<file path="config.mk">
export PLATFORM = ihp-sg13g2
export DESIGN_NAME = fsb_master
export DESIGN_NICKNAME = d
export VERILOG_FILES = /design/src/rtl/fsb_master.sv
export SDC_FILE = /design/constraint.sdc
export NUM_CORES = 1
export LEC_CHECK = 0
export BUFFER_PORTS_ARGS = -buffer_cell sg13g2_buf_2
export CORE_MARGIN = 20
export CORE_UTILIZATION = 52
export DETAILED_ROUTE_END_ITERATION = 8
export PLACE_DENSITY_LB_ADDON = 0.05
export SLEW_MARGIN = 30
export SYNTH_ARGS = -nofsm -noshare
export SYNTH_HDL_FRONTEND = slang
export SYNTH_SLANG_ARGS = --single-unit
export TNS_END_PERCENT = 100
</file>
<file path="constraint.sdc">
create_clock -name CLK_FSB -period 1.5 [get_ports CLK_FSB]
set_input_delay 0.15 -clock CLK_FSB [delete_from_list [all_inputs] [get_ports CLK_FSB]]
set_output_delay 0.15 -clock CLK_FSB [all_outputs]
set_load 0.005 [all_outputs]
</file>
<file path="src/rtl/fsb_master.sv">
// 68000-style bus master sequencer.
// Runs one bus cycle per accepted request. Terminations are DTACK (normal),
// VPA (synchronous 6800 cycle through E), BERR, or a wait timeout.
//
//   state  | meaning
//   -------+---------------------------------------------------------------
//   IDLE   | no cycle in progress, REQ sampled here only
//   ADDR   | address and nWE driven, strobes still negated
//   STRB   | nAS low (read data strobes low too); write data strobes next
//   WAIT   | waiting for BERR / DTACK / VPA or the timeout
//   VPAW   | VPA seen, waiting for E rising to assert nVMA
//   VMA    | nVMA low, waiting for E falling
//   TERM   | strobes released, read data captured, ACK high this cycle
//   RECOV  | strobes negated until all terminations released, then IDLE
module fsb_master #(
  parameter logic [7:0] TIMEOUT = 8'd255
) (
  input  logic        CLK_FSB,
  input  logic        RESET,
  input  logic        REQ,
  input  logic        RW,
  input  logic [1:0]  BE,
  input  logic [22:0] ADDR,
  input  logic [15:0] WDATA,
  output logic        BUSY,
  output logic        ACK,
  output logic        ERR,
  output logic [15:0] RDATA,
  output logic [22:0] A_out,
  output logic [15:0] D_out,
  output logic        D_OE,
  output logic        nAS_out,
  output logic        nUDS_out,
  output logic        nLDS_out,
  output logic        nWE_out,
  output logic        nVMA_out,
  input  logic        nDTACK_in,
  input  logic        nVPA_in,
  input  logic        nBERR_in,
  input  logic        E_in,
  input  logic [15:0] D_in
);

  typedef enum logic [2:0] {
    S_IDLE,
    S_ADDR,
    S_STRB,
    S_WAIT,
    S_VPAW,
    S_VMA,
    S_TERM,
    S_RECOV
  } state_t;

  state_t      state_q, state_d;
  logic        rw_q, rw_d;
  logic [1:0]  be_q, be_d;
  logic        busy_q, busy_d;
  logic        ack_q, ack_d;
  logic        err_q, err_d;
  logic [15:0] rdata_q, rdata_d;
  logic [22:0] addr_q, addr_d;
  logic [15:0] dout_q, dout_d;
  logic        doe_q, doe_d;
  logic        nas_q, nas_d;
  logic        nuds_q, nuds_d;
  logic        nlds_q, nlds_d;
  logic        nwe_q, nwe_d;
  logic        nvma_q, nvma_d;
  logic [7:0]  cnt_q, cnt_d;
  logic        e_q, e_d;

  // Per-cycle helpers for the wait states
  logic [7:0]  cnt_inc;
  logic        tmo_hit;
  logic        do_term;
  logic        do_abort;

  // Next-state and next-output logic; TERM/abort actions are applied on the
  // edge that enters TERM/RECOV so ACK/ERR are high in that state's cycle.
  always_comb begin
    state_d  = state_q;
    rw_d     = rw_q;
    be_d     = be_q;
    busy_d   = busy_q;
    ack_d    = 1'b0;
    err_d    = 1'b0;
    rdata_d  = rdata_q;
    addr_d   = addr_q;
    dout_d   = dout_q;
    doe_d    = doe_q;
    nas_d    = nas_q;
    nuds_d   = nuds_q;
    nlds_d   = nlds_q;
    nwe_d    = nwe_q;
    nvma_d   = nvma_q;
    cnt_d    = cnt_q;
    e_d      = E_in;
    do_term  = 1'b0;
    do_abort = 1'b0;

    // Saturating increment: the timeout counter must never wrap back to 0
    cnt_inc = (cnt_q == 8'hFF) ? cnt_q : cnt_q + 8'd1;
    tmo_hit = (cnt_inc >= TIMEOUT);

    case (state_q)
      S_IDLE: begin
        if (REQ) begin
          state_d = S_ADDR;
          rw_d    = RW;
          be_d    = BE;
          addr_d  = ADDR;
          dout_d  = WDATA;
          nwe_d   = RW;
          busy_d  = 1'b1;
        end
      end

      S_ADDR: begin
        state_d = S_STRB;
        nas_d   = 1'b0;
        if (rw_q) begin
          nuds_d = ~be_q[1];
          nlds_d = ~be_q[0];
        end else begin
          doe_d = 1'b1;
        end
      end

      S_STRB: begin
        state_d = S_WAIT;
        cnt_d   = 8'd0;
        if (!rw_q) begin
          nuds_d = ~be_q[1];
          nlds_d = ~be_q[0];
        end
      end

      S_WAIT: begin
        cnt_d = cnt_inc;
        if (!nBERR_in) begin
          do_abort = 1'b1;
        end else if (!nDTACK_in) begin
          do_term = 1'b1;
        end else if (!nVPA_in) begin
          state_d = S_VPAW;
        end else if (tmo_hit) begin
          do_abort = 1'b1;
        end
      end

      S_VPAW: begin
        cnt_d = cnt_inc;
        if (!e_q && E_in) begin
          nvma_d  = 1'b0;
          state_d = S_VMA;
        end else if (tmo_hit) begin
          do_abort = 1'b1;
        end
      end

      S_VMA: begin
        cnt_d = cnt_inc;
        if (e_q && !E_in) begin
          do_term = 1'b1;
        end else if (tmo_hit) begin
          do_abort = 1'b1;
        end
      end

      S_TERM: begin
        state_d = S_RECOV;
      end

      S_RECOV: begin
        if (nDTACK_in && nVPA_in && nBERR_in) begin
          state_d = S_IDLE;
          busy_d  = 1'b0;
          nwe_d   = 1'b1;
        end
      end

      default: begin
        state_d = S_IDLE;
      end
    endcase

    if (do_term) begin
      state_d = S_TERM;
      ack_d   = 1'b1;
      if (rw_q) begin
        rdata_d = D_in;
      end
      nas_d   = 1'b1;
      nuds_d  = 1'b1;
      nlds_d  = 1'b1;
      nvma_d  = 1'b1;
      doe_d   = 1'b0;
    end

    if (do_abort) begin
      state_d = S_RECOV;
      err_d   = 1'b1;
      nas_d   = 1'b1;
      nuds_d  = 1'b1;
      nlds_d  = 1'b1;
      nvma_d  = 1'b1;
      doe_d   = 1'b0;
    end
  end

  // State and output registers with synchronous reset; reset wins mid-cycle
  always_ff @(posedge CLK_FSB) begin
    if (RESET) begin
      state_q <= S_IDLE;
      rw_q    <= 1'b0;
      be_q    <= 2'b00;
      busy_q  <= 1'b0;
      ack_q   <= 1'b0;
      err_q   <= 1'b0;
      rdata_q <= 16'h0000;
      addr_q  <= 23'h000000;
      dout_q  <= 16'h0000;
      doe_q   <= 1'b0;
      nas_q   <= 1'b1;
      nuds_q  <= 1'b1;
      nlds_q  <= 1'b1;
      nwe_q   <= 1'b1;
      nvma_q  <= 1'b1;
      cnt_q   <= 8'd0;
      e_q     <= 1'b0;
    end else begin
      state_q <= state_d;
      rw_q    <= rw_d;
      be_q    <= be_d;
      busy_q  <= busy_d;
      ack_q   <= ack_d;
      err_q   <= err_d;
      rdata_q <= rdata_d;
      addr_q  <= addr_d;
      dout_q  <= dout_d;
      doe_q   <= doe_d;
      nas_q   <= nas_d;
      nuds_q  <= nuds_d;
      nlds_q  <= nlds_d;
      nwe_q   <= nwe_d;
      nvma_q  <= nvma_d;
      cnt_q   <= cnt_d;
      e_q     <= e_d;
    end
  end

  assign BUSY     = busy_q;
  assign ACK      = ack_q;
  assign ERR      = err_q;
  assign RDATA    = rdata_q;
  assign A_out    = addr_q;
  assign D_out    = dout_q;
  assign D_OE     = doe_q;
  assign nAS_out  = nas_q;
  assign nUDS_out = nuds_q;
  assign nLDS_out = nlds_q;
  assign nWE_out  = nwe_q;
  assign nVMA_out = nvma_q;

endmodule

</file>
<file path="ihp-sg13g2_excerpts/config.mk">
# Some lines of ihp-sg13g2/config.mk
# A value set with ?= is a default, which the design's own settings replace.
export DONT_USE_CELLS += \
sg13g2_lgcp_1 \
sg13g2_sighold \
sg13g2_slgcp_1 \
sg13g2_dfrbp_2
export CORE_MARGIN ?= 17.5
export PLACE_DENSITY ?= 0.65
export MIN_ROUTING_LAYER    ?= Metal2
export MAX_ROUTING_LAYER    ?= Metal5
</file>
<file path="ihp-sg13g2_excerpts/tech.lef">
# Some lines of ihp-sg13g2/lef/sg13g2_tech.lef
LAYER Metal1
  TYPE ROUTING ;
  DIRECTION HORIZONTAL ;
  PITCH 0.42 ;
  WIDTH 0.16 ;
END Metal1
LAYER Metal2
  TYPE ROUTING ;
  DIRECTION VERTICAL ;
  PITCH 0.48 ;
  WIDTH 0.20 ;
END Metal2
LAYER Metal3
  TYPE ROUTING ;
  DIRECTION HORIZONTAL ;
  PITCH 0.42 ;
  WIDTH 0.20 ;
END Metal3
LAYER Metal4
  TYPE ROUTING ;
  DIRECTION VERTICAL ;
  PITCH 0.48 ;
  WIDTH 0.20 ;
END Metal4
LAYER Metal5
  TYPE ROUTING ;
  DIRECTION HORIZONTAL ;
  PITCH 0.42 ;
  WIDTH 0.20 ;
END Metal5
# Some lines of ihp-sg13g2/lef/sg13g2_stdcell.lef
SITE CoreSite
  CLASS CORE ;
  SIZE 0.48 BY 3.78 ;
END CoreSite
</file>
<file path="ihp-sg13g2_excerpts/setRC.tcl">
# Some lines of ihp-sg13g2/setRC.tcl
# Resistance in kohm and capacitance in pF, per um of wire. Final timing uses extracted values instead.
set_layer_rc -layer Metal2 -resistance 2.53519E-03 -capacitance 1.69121E-04
set_layer_rc -layer Metal3 -resistance 1.54329E-03 -capacitance 1.82832E-04
set_layer_rc -layer Metal4 -resistance 6.31424E-04 -capacitance 1.66454E-04
set_layer_rc -layer Metal5 -resistance 6.84051E-04 -capacitance 8.57431E-05
set_wire_rc -signal -resistance 2.07259E-03 -capacitance 1.73072E-04
set_wire_rc -clock -resistance 2.48603E-03 -capacitance 1.44812E-04
</file>
<file path="ihp-sg13g2_excerpts/cells.lib">
/* An excerpt, not the whole library; the values are those that the flow read. Cells: for some kinds
   of gate, the type with the most total area after synthesis. It also covers part of the worst
   setup path after layout. Delay tables are given for some arcs of that path. Of an arc's
   conditions, only those that set its delay on the path are kept. The other tables are samples, cut
   to their first index points. Other cells, attributes and tables are omitted. */
/* ihp-sg13g2/lib/sg13g2_stdcell_typ_1p20V_25C.lib */
library (sg13g2_stdcell_typ_1p20V_25C) {
  delay_model : table_lookup;
  capacitive_load_unit (1,pf);
  leakage_power_unit : "1pW";
  time_unit : "1ns";
  voltage_unit : "1V";
  nom_temperature : 25;
  nom_voltage : 1.2;
  operating_conditions (sg13g2_stdcell_typ_1p20V_25C) {
    process : 1;
    temperature : 25;
    voltage : 1.2;
  }
  power_lut_template (POWER_7x7ds1) {
    variable_1 : input_transition_time;
    variable_2 : total_output_net_capacitance;
  }
  lu_table_template (TIMING_DELAY_7x7ds1) {
    variable_1 : input_net_transition;
    variable_2 : total_output_net_capacitance;
  }
  power_lut_template (passive_POWER_7x1ds1) {
    variable_1 : input_transition_time;
  }
  cell (sg13g2_a21oi_1) {
    area : 9.072;
    cell_leakage_power : 114.477;
    pin (Y) {
      direction : "output";
      function : "!((A1*A2)+B1)";
      max_capacitance : 0.3;
    }
    pin (A1) {
      direction : "input";
      capacitance : 0.00301392;
    }
    pin (A2) {
      direction : "input";
      capacitance : 0.00304949;
    }
    pin (B1) {
      direction : "input";
      capacitance : 0.00287829;
    }
  }
  cell (sg13g2_dfrbpq_1) {
    area : 48.9888;
    cell_leakage_power : 510.516;
    pin (Q) {
      direction : "output";
      function : "IQ";
      max_capacitance : 0.3;
    }
    pin (CLK) {
      direction : "input";
      capacitance : 0.00276968;
      internal_power () {
        rise_power (passive_POWER_7x1ds1) {
          index_1 ("0.0186, 0.0966, 0.174");
          values ( \
            "0.0110468, 0.0106605, 0.0106869" \
          );
        }
      }
    }
    pin (D) {
      direction : "input";
      capacitance : 0.00141962;
    }
    pin (RESET_B) {
      direction : "input";
      capacitance : 0.00508666;
    }
    ff (IQ,IQN) {
      clear : "RESET_B'";
      clocked_on : "CLK";
      next_state : "D";
    }
  }
  cell (sg13g2_nand2_1) {
    area : 7.2576;
    cell_leakage_power : 81.2456;
    pin (Y) {
      direction : "output";
      function : "!(A*B)";
      max_capacitance : 0.3;
      internal_power () {
        related_pin : "B";
        rise_power (POWER_7x7ds1) {
          index_1 ("0.0186, 0.0966");
          index_2 ("0.001, 0.0234, 0.039");
          values ( \
            "0.00191815, 0.00206323, 0.00203896", \
            "0.00176814, 0.00192937, 0.00193448" \
          );
        }
      }
    }
    pin (A) {
      direction : "input";
      capacitance : 0.00288593;
    }
    pin (B) {
      direction : "input";
      capacitance : 0.00297812;
    }
  }
  cell (sg13g2_nand2b_1) {
    area : 9.072;
    pin (Y) {
      direction : "output";
      function : "!(!A_N*B)";
      max_capacitance : 0.3;
      timing () {
        related_pin : "A_N";
        timing_sense : positive_unate;
        timing_type : combinational;
        cell_rise (TIMING_DELAY_7x7ds1) {
          index_1 ("0.0186, 0.0966, 0.174, 0.3294, 0.6408, 1.263, 2.5074");
          index_2 ("0.001, 0.0234, 0.039, 0.0648, 0.108, 0.18, 0.3");
          values ( \
            "0.0520899, 0.117563, 0.161084, 0.23316, 0.35317, 0.5536, 0.887144", \
            "0.0854411, 0.151485, 0.195193, 0.267197, 0.387421, 0.587662, 0.921631", \
            "0.106475, 0.173123, 0.216762, 0.288729, 0.409, 0.609352, 0.943071", \
            "0.136113, 0.205001, 0.248552, 0.320037, 0.440378, 0.640785, 0.97438", \
            "0.176159, 0.251246, 0.294552, 0.365985, 0.48575, 0.68581, 1.01954", \
            "0.230913, 0.318409, 0.361631, 0.432675, 0.552261, 0.75204, 1.08467", \
            "0.301708, 0.409804, 0.456663, 0.529058, 0.649462, 0.848381, 1.18183" \
          );
        }
      }
    }
    pin (A_N) {
      direction : "input";
      capacitance : 0.00224218;
    }
    pin (B) {
      direction : "input";
      capacitance : 0.00302537;
    }
  }
  cell (sg13g2_nor3_2) {
    area : 16.3296;
    pin (Y) {
      direction : "output";
      function : "!(A+B+C)";
      max_capacitance : 0.6;
      timing () {
        related_pin : "B";
        timing_sense : negative_unate;
        timing_type : combinational;
        cell_rise (TIMING_DELAY_7x7ds1) {
          index_1 ("0.0186, 0.0966, 0.174, 0.3294, 0.6408, 1.263, 2.5074");
          index_2 ("0.001, 0.0468, 0.078, 0.1296, 0.216, 0.36, 0.6");
          values ( \
            "0.0646975, 0.269395, 0.406645, 0.633352, 1.01275, 1.64505, 2.69874", \
            "0.0892436, 0.298488, 0.43628, 0.663492, 1.04352, 1.67575, 2.72967", \
            "0.103805, 0.324675, 0.46273, 0.689967, 1.07028, 1.70316, 2.75697", \
            "0.121817, 0.374676, 0.516109, 0.744561, 1.12484, 1.75806, 2.81241", \
            "0.144463, 0.459076, 0.61494, 0.853322, 1.23753, 1.87139, 2.92623", \
            "0.178861, 0.584793, 0.771326, 1.04058, 1.44919, 2.09473, 3.1501", \
            "0.233236, 0.762208, 1.00207, 1.33103, 1.8054, 2.50736, 3.5984" \
          );
        }
      }
    }
    pin (A) {
      direction : "input";
      capacitance : 0.00575969;
    }
    pin (B) {
      direction : "input";
      capacitance : 0.0057518;
    }
    pin (C) {
      direction : "input";
      capacitance : 0.00557185;
    }
  }
  cell (sg13g2_o21ai_1) {
    area : 9.072;
    pin (Y) {
      direction : "output";
      function : "!((A1+A2)*B1)";
      max_capacitance : 0.3;
      timing () {
        related_pin : "B1";
        timing_sense : negative_unate;
        timing_type : combinational;
        when : "(!A1 * A2)";
        cell_fall (TIMING_DELAY_7x7ds1) {
          index_1 ("0.0186, 0.0966, 0.174, 0.3294, 0.6408, 1.263, 2.5074");
          index_2 ("0.001, 0.0234, 0.039, 0.0648, 0.108, 0.18, 0.3");
          values ( \
            "0.0305325, 0.125421, 0.189685, 0.295857, 0.473533, 0.769475, 1.2627", \
            "0.0513187, 0.164905, 0.230136, 0.336448, 0.514298, 0.81075, 1.30396", \
            "0.0623565, 0.198658, 0.268314, 0.376429, 0.554242, 0.850408, 1.34397", \
            "0.0764785, 0.250706, 0.332275, 0.450627, 0.633447, 0.929889, 1.42266", \
            "0.0946925, 0.325776, 0.429484, 0.57201, 0.778373, 1.08925, 1.58432", \
            "0.116567, 0.429012, 0.565673, 0.750947, 1.00547, 1.36629, 1.89842", \
            "0.139551, 0.558188, 0.747135, 0.995308, 1.33004, 1.78661, 2.42144" \
          );
        }
      }
    }
    pin (A1) {
      direction : "input";
      capacitance : 0.00337155;
    }
    pin (A2) {
      direction : "input";
      capacitance : 0.0033406;
    }
    pin (B1) {
      direction : "input";
      capacitance : 0.00320963;
    }
  }
}
</file>
* Use of the excerpt's cells after synthesis
Cells by type:
- dfrbpq_1 | count 79, total area 3870.1 um2
- nand2_1 | count 97, total area 704.0 um2
- a21oi_1 | count 49, total area 444.5 um2
- o21ai_1 | count 18, total area 163.3 um2
- nand2b_1 | count 4, total area 36.3 um2
- types not in the excerpt (21) | count 135, total area 1413.2 um2
- total | count 382, total area 6631.4 um2

* Slew, load and delay along the final worst setup path
Extracted parasitics: loads include the wires, and delays are computed at the effective capacitance, not at the whole load.
Launch: kind reg2reg, launch clock arrival 0.3283 ns
Arcs:
- dfrbpq_1 | pins CLK->Q, edge in and out rise->rise, wire delay to the input 0.0000 ns, slew at the input 0.0342 ns, fanout 8, load 0.0333 pF, cell delay 0.2567 ns, output arrival 0.5851 ns
- buf_2 | pins A->X, edge in and out rise->rise, wire delay to the input 0.0002 ns, slew at the input 0.1405 ns, fanout 6, load 0.0318 pF, cell delay 0.1553 ns, output arrival 0.7406 ns
- nand2b_1 | pins A_N->Y, edge in and out rise->rise, wire delay to the input 0.0003 ns, slew at the input 0.0763 ns, fanout 5, load 0.0242 pF, cell delay 0.1446 ns, output arrival 0.8855 ns
- a221oi_1 | pins C1->Y, edge in and out rise->fall, wire delay to the input 0.0003 ns, slew at the input 0.1203 ns, fanout 3, load 0.0127 pF, cell delay 0.0959 ns, output arrival 0.9817 ns
- o21ai_1 | pins A1->Y, edge in and out fall->rise, wire delay to the input 0.0001 ns, slew at the input 0.1252 ns, fanout 1, load 0.0071 pF, cell delay 0.1466 ns, output arrival 1.1284 ns
- o21ai_1 | pins B1->Y, edge in and out rise->fall, wire delay to the input 0.0001 ns, slew at the input 0.1095 ns, fanout 4, load 0.0257 pF, cell delay 0.1798 ns, output arrival 1.3084 ns
- nor3_2 | pins B->Y, edge in and out fall->rise, wire delay to the input 0.0007 ns, slew at the input 0.1631 ns, fanout 5, load 0.0204 pF, cell delay 0.1947 ns, output arrival 1.5037 ns
- nor2b_1 | pins B_N->Y, edge in and out rise->rise, wire delay to the input 0.0002 ns, slew at the input 0.1671 ns, fanout 1, load 0.0019 pF, cell delay 0.1303 ns, output arrival 1.6342 ns
At the end point: arrival 1.6342 ns, required time 1.7085 ns, slack 0.0743 ns

==> impl_metrics.env <==
export IMPL_path_cells="buf_2 > nand2b_1 > a221oi_1 > o21ai_1 > o21ai_1 > nor3_2 > nor2b_1"
export IMPL_dieArea_um2=23400
export IMPL_start_util_pct=53.9
export IMPL_clock_sinks=79
export IMPL_drv_fanout=1
export IMPL_final_cells=666
export IMPL_grt_first_pass_wirelength_mm=23.7
export IMPL_multi_input_area_um2=2500
export IMPL_clk_latency_ps=330
export IMPL_grt_pass1_vias=3552
export IMPL_ios=129
export IMPL_yosysWarnings=1
export IMPL_synth_avg_cell_area_um2=17.4
export IMPL_ys_ff_latch=79
export IMPL_post_route_period_util_pct=95.0
export IMPL_violations="fanout limit"
export IMPL_total_power_uw=6110
export IMPL_register_area_um2=3870
export IMPL_cts_max_level=4
export IMPL_fp_dieH_um=153
export IMPL_wl_per_cell_um=22.7
export IMPL_rows=29
export IMPL_wl_mm=15.1
export IMPL_core_area_um2=12300
export IMPL_worstPathArrival_ps=1630
export IMPL_wl_metal3_mm=6.09
export IMPL_dp_hpwl_mm=11.1
export IMPL_numCtsBuffers=17
export IMPL_gp_congestion=0.555
export IMPL_drc=0
export IMPL_drtAntennaViolNets=0
export IMPL_clkTransAtPathRegs_ps=30
export IMPL_hold_violations=0
export IMPL_slew_violations=0
export IMPL_worstPathMaxFanout=8
export IMPL_grt_antenna_before_repair=0
export IMPL_tns_ps=0
export IMPL_drtIter0Drc=193
export IMPL_drt_metal2_wl_mm=8.58
export IMPL_setup_viol=0
export IMPL_tightest_slew_ps=292
export IMPL_cpMaxStageDelayCell="dfrbpq_1"
export IMPL_layout_commonest_cell="buf_2"
export IMPL_max_vdd_ir_drop_mv=10.2
export IMPL_slowest_delay_ps=260
export IMPL_drive_gt1_share_pct=23.6
export IMPL_power_density_nw_per_um2=640
export IMPL_grt_max_degree=17
export IMPL_die_w_um=153
export IMPL_dr_wl_metal4_um=413
export IMPL_grt_overflow_total=0
export IMPL_end_kind="flop"
export IMPL_hold_class="in2reg"
export IMPL_preCtsSetupSlack_ps=10.6
export IMPL_final_nets=732
export IMPL_dp_cells=602
export IMPL_mappedNetlistArea_um2=6630
export IMPL_required_ps=1710
export IMPL_fmax_mhz=701
export IMPL_synth_cells=382
export IMPL_n_tap_cell=0
export IMPL_drtPass1Iterations=4
export IMPL_crit_top_cell="o21ai_1"
export IMPL_root_buffer="buf_4"
export IMPL_viasPerCell=5.18
export IMPL_skew_ps=3.08
export IMPL_syn_to_final_growth_pct=44.2
export IMPL_cts_tree="done"
export IMPL_grt_total_usage_pct=8.92
export IMPL_setup_ws_ps=74.3
export IMPL_final_cell_mix="buf_2, nand2_1, dfrbpq_1, tiehi, a21oi_1"
export IMPL_max_cap_violations=0
export IMPL_crit_type="reg2reg"
export IMPL_layout_min_cycle_time_ps=1430
export IMPL_diodes=0
export IMPL_startpoint_type="flop"
export IMPL_port_buffers=128
export IMPL_outcome="finished, violations left"
export IMPL_dr_total_vias=3451
export IMPL_max_slew_margin_pct=88.3
export IMPL_clock_path_buffers=2
export IMPL_fillerInstances=537
export IMPL_ys_seq_area_share_pct=58.4
export IMPL_leakage_uw=0.237
export IMPL_synth_cell_types=26
[metal layers]
| layer | part of all wire [%] | GRT usage [%] | vias up |
|---|---|---|---|
| Metal5 | 0 | 0 | - |
| Metal4 | 2.7 | 0 | 0 |
| Metal3 | 40 | 12.5 | 97 |
| Metal2 | 57 | 24.7 | 1519 |
| Metal1 | - | - | 1835 |
[worst max-delay path, delay by kind of cell (launching register included)]
family                 cells  cell delay, ps
AND/OR/NAND/NOR            3             460
flip-flops                 1             260
buffers and inverters      1             160
AO/OA/AOI/OAI              3             430
[per-stage QoR]
stage / util, % / hold WS, ps / cell area, um2
after floorplan: - / 240 / 7200
after global placement: 68.4 / 276 / 8430
after detailed placement: 68.4 / 276 / 8430
after CTS: 77.3 / 1.48 / 9520
after global routing: 77.6 / 19.0 / 9560
final: 77.6 / 18.4 / 9560
[power breakdown]
part	total (uW)	internal, uW	switching [uW]
Clock	1330	804	528
Sequential	3410	3270	143
Combinational	1370	623	746
Total	6110	4700	1420
[cell type report]
type	count	share of cell area (%)
Clock buffer	17	4.10
Inverter	7	0.399
Clock inverter	1	0.0569
Sequential cell	79	40.5
Tie cell	79	6.00
Timing Repair Buffer	211	22.8
Multi-Input combinational cell	272	26.2
[synthesized netlist by cell type, drive strengths merged]
cell | n | area share [%]
nand4 | 2 | 0.33
buf | 23 | 3.4
nor2 | 20 | 2.2
a22oi | 5 | 0.82
tiehi | 1 | 0.11
nor4 | 2 | 0.49
nand2b | 4 | 0.55
nor2b | 9 | 1.2
nand3 | 5 | 0.68
mux2 | 16 | 4.4
nand2 | 98 | 11
a221oi | 4 | 0.88
o21ai | 18 | 2.5
a21o | 7 | 1.3
nor3 | 7 | 0.96
and2 | 21 | 2.9
or2 | 1 | 0.14
a21oi | 50 | 6.9
dfrbpq | 79 | 58
nand3b | 3 | 0.57
inv | 7 | 0.57
[kinds of logic after synthesis]
kind of cell	share of synthesized area [%]
AOI/OAI and AO/OA	12.4
buffers and inverters	3.94
DFF	58.4
muxes	4.38
other	0.109
and+or+nand+nor	20.8
[repair_timing]
action / CTS / global route
hold endpoints to repair: 44 / 1
resized for setup: 1 / 1
setup buffers: 0 / 3
hold buffers: 42 / 1
endpoints found under the setup margin: 1 / 6
pin swaps: 0 / 1
[state kept, by name, summed over array words and instances, names as in the netlist]
name,count
ACK,1
A_out,23
BUSY,1
D_OE,1
D_out,16
ERR,1
RDATA,16
be_q,2
cnt_q,8
e_q,1
nAS_out,1
nLDS_out,1
nUDS_out,1
nVMA_out,1
nWE_out,1
rw_q,1
state_q,3
[final timing paths]
path / startpoint / end / slack, ps / cells past startpoint
max: state_q[1]$_SDFFE_PP0P_ / D_OE$_SDFFE_PP0P_ / 70 / 7
min: ADDR[22] / A_out[22]$_SDFFE_PP0P_ / 20 / 3
max reg2reg: state_q[1]$_SDFFE_PP0P_ / D_OE$_SDFFE_PP0P_ / 70 / 7
min reg2reg: cnt_q[5]$_SDFFE_PP0P_ / cnt_q[5]$_SDFFE_PP0P_ / 280 / 2
Power figures use the tool's default switching activity.
